===== src/rtl/salida_uart_pkg.sv =====
// Shared constants and FSM encoding for the Salida result reporter UART.
package salida_uart_pkg;

  localparam logic [7:0] HEADER_BYTE     = 8'hA5;
  localparam int         BYTES_PER_FRAME = 9;

  typedef enum logic [1:0] {
    IDLE  = 2'd0,
    START = 2'd1,
    DATA  = 2'd2,
    STOP  = 2'd3
  } tx_state_e;

endpackage


===== src/rtl/salida_fifo.sv =====
// Synchronous FIFO for captured result words; a write while full is
// accepted only when a read happens on the same edge.
module salida_fifo #(
  parameter int WIDTH = 64,
  parameter int DEPTH = 4
) (
  input  logic             clk,
  input  logic             rst_n,
  input  logic             wr_en,
  input  logic             rd_en,
  input  logic [WIDTH-1:0] wdata,
  output logic [WIDTH-1:0] rdata,
  output logic             full,
  output logic             empty
);

  localparam int AW = (DEPTH > 1) ? $clog2(DEPTH) : 1;

  logic [WIDTH-1:0] mem [DEPTH];
  logic [AW-1:0]    wr_ptr;
  logic [AW-1:0]    rd_ptr;
  logic [AW:0]      count;
  logic             do_wr;
  logic             do_rd;

  assign full  = (count == (AW+1)'(DEPTH));
  assign empty = (count == '0);
  assign do_rd = rd_en && !empty;
  assign do_wr = wr_en && (!full || do_rd);
  assign rdata = mem[rd_ptr];

  always_ff @(posedge clk or negedge rst_n) begin
    if (!rst_n) begin
      wr_ptr <= '0;
      rd_ptr <= '0;
      count  <= '0;
    end else begin
      if (do_wr) wr_ptr <= wr_ptr + AW'(1);
      if (do_rd) rd_ptr <= rd_ptr + AW'(1);
      case ({do_wr, do_rd})
        2'b10:   count <= count + (AW+1)'(1);
        2'b01:   count <= count - (AW+1)'(1);
        default: count <= count;
      endcase
    end
  end

  // Storage needs no reset: pointers and count define validity.
  always_ff @(posedge clk) begin
    if (do_wr) mem[wr_ptr] <= wdata;
  end

endmodule


===== src/rtl/salida_uart_tx.sv =====
// Captures each new value of the core's Salida bus and streams it out as a
// 9-byte 8N1 frame: header 0xA5 followed by the word, least significant byte first.
module salida_uart_tx
  import salida_uart_pkg::*;
#(
  parameter int CLKS_PER_BIT = 16,
  parameter int FIFO_DEPTH   = 4
) (
  input  logic        clk,
  input  logic        Reset,
  input  logic [63:0] Salida,
  input  logic        en,
  output logic        tx,
  output logic        busy,
  output logic        overflow,
  output logic [15:0] frame_count,
  output tx_state_e   dbg_state
);

  localparam logic [15:0] BIT_RELOAD = 16'(CLKS_PER_BIT - 1);
  localparam logic [3:0]  LAST_BYTE  = 4'(BYTES_PER_FRAME - 1);

  tx_state_e   state;
  logic [63:0] last_q;
  logic [63:0] word_q;
  logic [7:0]  shift_q;
  logic [15:0] timer_q;
  logic [2:0]  bit_idx;
  logic [3:0]  byte_idx;

  logic        capture;
  logic        pop;
  logic        fifo_full;
  logic        fifo_empty;
  logic [63:0] fifo_rdata;

  assign capture   = en && (Salida != last_q);
  assign pop       = (state == IDLE) && !fifo_empty;
  assign dbg_state = state;

  salida_fifo #(
    .WIDTH (64),
    .DEPTH (FIFO_DEPTH)
  ) u_fifo (
    .clk   (clk),
    .rst_n (Reset),
    .wr_en (capture),
    .rd_en (pop),
    .wdata (Salida),
    .rdata (fifo_rdata),
    .full  (fifo_full),
    .empty (fifo_empty)
  );

  // last_q follows every capture, dropped or not, so a dropped value is not retried.
  always_ff @(posedge clk or negedge Reset) begin
    if (!Reset) begin
      last_q   <= '0;
      overflow <= 1'b0;
    end else begin
      if (capture) last_q <= Salida;
      if (capture && fifo_full && !pop) overflow <= 1'b1;
    end
  end

  always_ff @(posedge clk or negedge Reset) begin
    if (!Reset) begin
      state       <= IDLE;
      tx          <= 1'b1;
      busy        <= 1'b0;
      word_q      <= '0;
      shift_q     <= '0;
      timer_q     <= '0;
      bit_idx     <= '0;
      byte_idx    <= '0;
      frame_count <= '0;
    end else begin
      busy <= !fifo_empty || (state != IDLE);
      case (state)
        IDLE: begin
          if (!fifo_empty) begin
            word_q   <= fifo_rdata;
            shift_q  <= HEADER_BYTE;
            byte_idx <= '0;
            timer_q  <= BIT_RELOAD;
            tx       <= 1'b0;
            state    <= START;
          end
        end
        START: begin
          if (timer_q == '0) begin
            timer_q <= BIT_RELOAD;
            tx      <= shift_q[0];
            bit_idx <= '0;
            state   <= DATA;
          end else begin
            timer_q <= timer_q - 16'd1;
          end
        end
        DATA: begin
          if (timer_q == '0) begin
            timer_q <= BIT_RELOAD;
            if (bit_idx == 3'd7) begin
              tx    <= 1'b1;
              state <= STOP;
            end else begin
              tx      <= shift_q[1];
              shift_q <= shift_q >> 1;
              bit_idx <= bit_idx + 3'd1;
            end
          end else begin
            timer_q <= timer_q - 16'd1;
          end
        end
        STOP: begin
          if (timer_q == '0) begin
            if (byte_idx < LAST_BYTE) begin
              byte_idx <= byte_idx + 4'd1;
              shift_q  <= word_q[7:0];
              word_q   <= word_q >> 8;
              timer_q  <= BIT_RELOAD;
              tx       <= 1'b0;
              state    <= START;
            end else begin
              frame_count <= frame_count + 16'd1;
              state       <= IDLE;
            end
          end else begin
            timer_q <= timer_q - 16'd1;
          end
        end
        default: state <= IDLE;
      endcase
    end
  end

endmodule

===== config.mk =====
export PLATFORM = asap7
export DESIGN_NAME = salida_uart_tx
export DESIGN_NICKNAME = d
export VERILOG_FILES = /design/src/rtl/salida_uart_pkg.sv /design/src/rtl/salida_fifo.sv /design/src/rtl/salida_uart_tx.sv
export SDC_FILE = /design/constraint.sdc
export NUM_CORES = 1
export LEC_CHECK = 0
export BUFFER_PORTS_ARGS = -buffer_cell BUFx2_ASAP7_75t_R
export CORE_MARGIN = 3
export CORE_UTILIZATION = 56
export CORNER = WC
export CTS_CLUSTER_SIZE = 30
export DETAILED_ROUTE_END_ITERATION = 16
export PLACE_DENSITY_LB_ADDON = 0.2
export SYNTH_ARGS = -nofsm -noshare
export SYNTH_HDL_FRONTEND = slang
export SYNTH_SLANG_ARGS = --single-unit

===== constraint.sdc =====
# times in ps, capacitances in fF
create_clock -name clk -period 840 [get_ports clk]
set_clock_uncertainty 15 [all_clocks]
set_input_delay 168 -clock clk [delete_from_list [all_inputs] [get_ports clk]]
set_output_delay 168 -clock clk [all_outputs]
set_load 2 [all_outputs]

==> flow_summary.toml, run 1 <==
[run_status]
status = "complete, but fails checks"
violations = "slew limit"

[synth]
netlist_area_um2 = 316
synthCells = 2390
synth.avg_cell_area_um2 = 0.132
netlist.area_leader.share_pct = 23.6
synth_seq_cells = 443
yosysUniqueCellTypes = 42
ys_top_cells_by_area = "DFFHQNx1, DFFASRHQNx1, AO21x1, AND4x1, OA211x2"
ys.flop_type = "DFFHQNx1"
yosysTopAreaCell = "DFFHQNx1"
ys_seq_area_share_pct = 46.1
async_reset_ff_share_pct = 42.2
ys_warn_count = 1

[critical_path]
reg2reg_setup_slack_ps = 121
worstPathCellList = "AND5x2 -> AND3x1 -> AND3x4 -> AND3x1 -> OA21x2 -> BUFx6f -> OA211x2 -> AO21x1"
crit_fanout = 27
endpoint_kind = "flip-flop"
start_kind = "flip-flop"
arrival_ps = 811
r2r_end = "word_q[43]$_DFFE_PN0P_"
cpLargestDelayFamily = "simple AND/OR/NAND/NOR gates"
required_ps = 931
r2r_start = "timer_q[1]$_DFFE_PN0P_"
ff2ff_path_depth = 8
crit_type = "flip-flop to flip-flop"
cp.buffers_inverters = 1
max_stage_delay_ps = 118
crit_path_start = "timer_q[1]$_DFFE_PN0P_"
crit_path_top_delay_cell = "DFFASRHQNx1"
cpMostUsedCell = "AND3x1"

[layout]
nets = 2594
area_delta_synth_final_pct = 6.00
fin_cells = 2719
final_common_cell = "AO21x1"
drive_gt1_share_pct = 19.8
ff_latch_area_um2 = 146
fillers = 2891
layout_common_cells = "AO21x1, INVx1, AND4x1"
antenna_cells = 0
multi_input_area_um2 = 139
finish.utilization_pct = 60.1

[drt]
drc_errors = 0
antenna_left = 0
m4_length_um = 926
route.m3.wl_um = 3650
drt_wl_total_um = 7360
via_per_inst = 8.23
routedWlPerCell_um = 2.71
first_iter_violations = 748
vias = 22388
first_pass_iters = 4
wl_m2_um = 2560

[floorplanning]
dieArea_um2 = 885
ios = 88
fp.dieW_um = 29.8
start_util_pct = 56.7
die_h_um = 29.8
placementRows = 87
coreArea_um2 = 557

[sta]
worstMarginPinSlew_ps = 333
rsz0062_at_grt = "false"
min_period_ps = 719
hold_viol = 0
timing.fmax_mhz = 1390
fin_tns_setup_ps = 0
relSlewSlack_pct = -4.00
report.final.slew_viol_count = 77
setup_viol = 0
fin_crit_sh_pct = 85.6

[min_path]
hold_path_class = "input pin to async pin"

[clocking]
clk_latency_ps = 141
ctsHoldBuffers = 0
cts_tree = "built"
path_clk_slew_ps = 24
cts-buffers-inserted = 25
root_buffer = "BUFx8"
cts_buffer_depth = 3
post_cts_resized = 0
cts.htree.levels = 1
postCtsSetupBuffers = 0
cts_sinks = 443

[global_routing]
gr-usage-all-layers_pct = 9.52
grt_pass1_wl_um = 11100
grt_max_degree = 131
first_global_vias = 19740
grt-ovfl-total = 0

[place]
dp_cells = 2674
gp_congestion = 0.559
port_buffers = 87
dpl.hpwl_um = 4390

[flow_run]
maxCapViolCount = 0

[pwr]
ir_drop_mv = 2.51
power_density_nw_per_um2 = 6510
finalPower_mw = 2.18
power.leakage_nw = 3420
[synth_stat cells (all sizes together) (10+ instances only)]
| cell | number |
|---|---|
| OR3 | 67 |
| AND2 | 28 |
| DFFHQN | 256 |
| NAND2 | 144 |
| INV | 366 |
| XOR2 | 67 |
| AO21 | 417 |
| AND3 | 18 |
| BUF | 206 |
| NOR2 | 77 |
| XNOR2 | 14 |
| AND4 | 278 |
| OAI21 | 10 |
| DFFASRHQN | 187 |
| OA211 | 195 |
[registers in the layout, summed over array words and instances, names as in the netlist, 3 cells and up]
signal        cells
u_fifo.mem      256
byte_idx          4
word_q           64
timer_q          16
bit_idx           3
frame_count      16
last_q           64
shift_q           8
u_fifo.count      3
[stage by stage]
| step | hold slack [ps] | area [um^2] | worst slack, ps |
|---|---|---|---|
| CTS | 18.4 | 335 | 129 |
| global placement | 63.9 | 325 | 75.8 |
| floorplan | 61.5 | 324 | 215 |
| finish | 20.8 | 335 | 121 |
| global route | 12.6 | 335 | 104 |
| detailed placement | 64.8 | 325 | 75.5 |
[cell families after synthesis]
kind of cell,share of synthesized area (%)
other,0.0138
buffers and inverters,9.91
AO/OA/AOI/OAI,20.7
XOR/XNOR,4.12
AND/OR/NAND/NOR,19.2
flip-flops,46.1
[worst register-to-register path, delay by kind of cell (launching register included)]
kind            cells  stage delay, ps
flops               1             118
compound gates      3             198
simple gates        4             277
buf+inv             1              79
[report_power, final]
group          total (mW)  internal, mW  switching (mW)
Combinational       0.956         0.475           0.479
Clock               0.358         0.190           0.168
Sequential          0.868         0.778          0.0890
Total                2.18          1.44           0.736
[final cells by class]
type                       instances  share of cell area (%)
sequential                       443                    43.5
clock inverter                     5                   0.126
inverter                         366                    4.79
clock buffer                      40                    2.90
tap                              174                    1.52
timing repair buffer             130                    3.24
tie                              187                    2.44
multi-input combinational       1374                    41.5
[how the worst max path moves through the flow]
| stage | to | slack [ps] | cells past startpoint |
|---|---|---|---|
| floorplan | u_fifo.mem[2][10]$_DFFE_PP_ | 215 | 9 |
| global placement | u_fifo.wr_ptr[1]$_DFFE_PN0P_ | 76 | 9 |
| detailed placement | u_fifo.wr_ptr[1]$_DFFE_PN0P_ | 76 | 9 |
| CTS | word_q[2]$_DFFE_PN0P_ | 129 | 8 |
| global route | word_q[43]$_DFFE_PN0P_ | 104 | 8 |
| finish | word_q[43]$_DFFE_PN0P_ | 121 | 8 |
[routing by layer]
metal  vias to the layer above  global-route usage (%)  share of wire, %
M1                        8247                       -                 -
M2                       12364                    22.1                35
M3                        1614                    19.9                50
M4                         157                    2.00                13
M5                           6                    1.98               3.1
M6                           0                       0                 0
M7                           -                       0                 0
Power figures use the tool's default switching activity.
==> run 2: changes to the inputs <==
Settings changed: SYNTH_HIERARCHICAL set to 1, SYNTH_MINIMUM_KEEP_SIZE set to 0.
==> run 2 against run 1 <==
Against the previous run:
- the run now ends clean
- cell count grew 0.74%
- synthesized cell count up 0.17%
- setup slack improved by 3.4 ps
- critical path depth up 3
- fmax is 0.47% higher
- largest cell class is now multi-input combinational cells
- largest power group is now sequential cells
==> flow_summary.toml, run 2 <==
[place]
port_buffers = 87
dpl_cell_area_um2 = 334
dpl.hpwl_um = 4550
gp_congestion = 0.558

[synth]
synth.avg_cell_area_um2 = 0.137
ys_warn_count = 33
ys.flop_type = "DFFHQNx1"
yosysUniqueCellTypes = 41
synthCells = 2394
yosys-top-cells-count = "AO21x1, INVx1, DFFHQNx1"
async_reset_ff_share_pct = 42.2
ys_top_cells_by_area = "DFFHQNx1, DFFASRHQNx1, AO21x1, NOR2x1, AOI21x1"
netlist_area_um2 = 328
synth_seq_cells = 443
ys_seq_area_share_pct = 44.4
netlist.area_leader.share_pct = 22.8
yosysTopAreaCell = "DFFHQNx1"
yosysMostFrequentCell = "AO21x1"

[layout]
final_common_cell = "AO21x1"
ff_latch_area_um2 = 146
fillers = 2959
drive_gt1_share_pct = 22.0
fin_area_um2 = 345
area_delta_synth_final_pct = 5.13
antenna_cells = 0
top_register = "u_fifo/mem"
layout_common_cells = "AO21x1, INVx1, DFFHQNx1"
largest_register_ffs = 256
multi_input_area_um2 = 151
nets = 2611
top_regs = "u_fifo/mem (256), last_q (64), word_q (64)"

[critical_path]
start_kind = "flip-flop"
r2r_start = "last_q[24]$_DFFE_PN0P_"
required_ps = 934
reg2reg_setup_slack_ps = 124
crit_fanout = 40
endpoint_kind = "flip-flop"
r2r_end = "u_fifo/mem[2][21]$_DFFE_PP_"
arrival_ps = 810
ff2ff_path_depth = 11
crit_type = "flip-flop to flip-flop"

[drt]
drt_wl_total_um = 7030
vias = 21466
via_per_inst = 7.84
antenna_left = 0
m4_length_um = 801
route.m3.wl_um = 3350
wl_m2_um = 2680
drc_errors = 0
first_pass_iters = 4
first_iter_violations = 520
routedWlPerCell_um = 2.57

[floorplanning]
placementRows = 88
fp.dieW_um = 30.2
die_h_um = 30.2
coreArea_um2 = 574
dieArea_um2 = 912
start_util_pct = 57.2
ios = 88

[pwr]
p_int_mw = 1.23
power.share.sequential_pct = 46.1
power_density_nw_per_um2 = 5250
power_frac_comb_pct = 33.7
netSwitchingPower_uw = 572
ir_drop_mv = 2.29
clkPwrFrac_pct = 20.2
switching_share_pct = 31.6
power.leakage_nw = 3690

[clocking]
cts.htree.levels = 1
root_buffer = "BUFx8"
cts_sinks = 443
cts_tree = "built"
ctsHoldBuffers = 0
cts-buffers-inserted = 25
clk_latency_ps = 144
post_cts_resized = 0
path_clk_slew_ps = 25
postCtsSetupBuffers = 0
cts_buffer_depth = 3

[sta]
min_period_ps = 716
report.final.slew_viol_count = 0
rsz0062_at_grt = "false"
relSlewSlack_pct = 18.9
fin_crit_sh_pct = 85.2
hold_ws_ps = 30.0
fin_tns_setup_ps = 0
setup_viol = 0
hold_viol = 0
timing.fmax_mhz = 1400
worstMarginPinSlew_ps = 260

[global_routing]
grt_pass1_wl_um = 10700
first_global_vias = 19262
grt-ovfl-total = 0
gr-usage-all-layers_pct = 9.03
grt_max_degree = 77

[flow_run]
maxCapViolCount = 0

[min_path]
hold_path_class = "input pin to async pin"

[run_status]
status = "complete, no violations"
[run 2: metrics by stage]
step / cells / setup WS (ps) / util, % / total power [mW]
after floorplan: 2579 / 37.4 / - / 1.41
after global placement: 2693 / 52.7 / 58.3 / 1.44
after detailed placement: 2693 / 43.2 / 58.3 / 1.45
after CTS: 2739 / 144 / 60.1 / 1.81
after global routing: 2739 / 115 / 60.1 / 1.86
final: 2739 / 124 / 60.1 / 1.81
[run 2: routing by layer]
| layer | global-route usage [%] | part of all wire, % |
|---|---|---|
| M7 | 0 | 0 |
| M6 | 0 | 0 |
| M5 | 1.69 | 2.9 |
| M4 | 2.42 | 11 |
| M3 | 17.9 | 48 |
| M2 | 21.9 | 38 |
[run 2: cells by family after synthesis]
family | Yosys count | synth area share (%)
DFF | 443 | 44.4
other | 2 | 0.0267
xor gates and xnor gates | 79 | 3.88
and+or+nand+nor | 513 | 14.2
buffers and inverters | 503 | 9.65
AOI/OAI and AO/OA | 854 | 27.9
[run 2: power groups by stage]
| stage | Sequential [mW] | Combinational [mW] | Clock [mW] |
|---|---|---|---|
| floorplan | 0.836 | 0.570 | 0 |
| global placement | 0.846 | 0.597 | 0 |
| detailed placement | 0.849 | 0.604 | 0 |
| CTS | 0.835 | 0.608 | 0.367 |
| global route | 0.843 | 0.641 | 0.381 |
| finish | 0.835 | 0.611 | 0.365 |
[run 2: cell type report]
type	count	share of cell area, %
Sequential cell	443	42.2
Inverter	311	3.96
Clock buffer	38	2.83
Clock inverter	8	0.190
Tap cell	176	1.49
Timing Repair Buffer	130	3.22
Multi-Input combinational cell	1446	43.7
Tie cell	187	2.37
[run 2: worst max-delay path, stage by stage (launching register included)]
cell and delay [ps]:
DFFASRHQNx1 101, XOR2x2 63, AND4x1 59, AND5x1 61
AND4x1 55, AO21x2 38, INVx1 23, AND2x2 36
OA211x2 88, BUFx6f 62, NOR2x1 27, AO21x1 29
[run 2: how the worst max path moves through the flow]
stage | start | endpoint | slack, ps | cells past startpoint
finish | last_q[24]$_DFFE_PN0P_ | u_fifo/mem[2][21]$_DFFE_PP_ | 124 | 11
global route | last_q[24]$_DFFE_PN0P_ | u_fifo/mem[2][12]$_DFFE_PP_ | 115 | 11
CTS | last_q[24]$_DFFE_PN0P_ | u_fifo/mem[2][21]$_DFFE_PP_ | 144 | 11
detailed placement | Salida[24] | u_fifo/mem[2][13]$_DFFE_PP_ | 43 | 12
global placement | Salida[24] | u_fifo/mem[2][13]$_DFFE_PP_ | 53 | 12
floorplan | Salida[6] | u_fifo/mem[0][0]$_DFFE_PP_ | 37 | 14
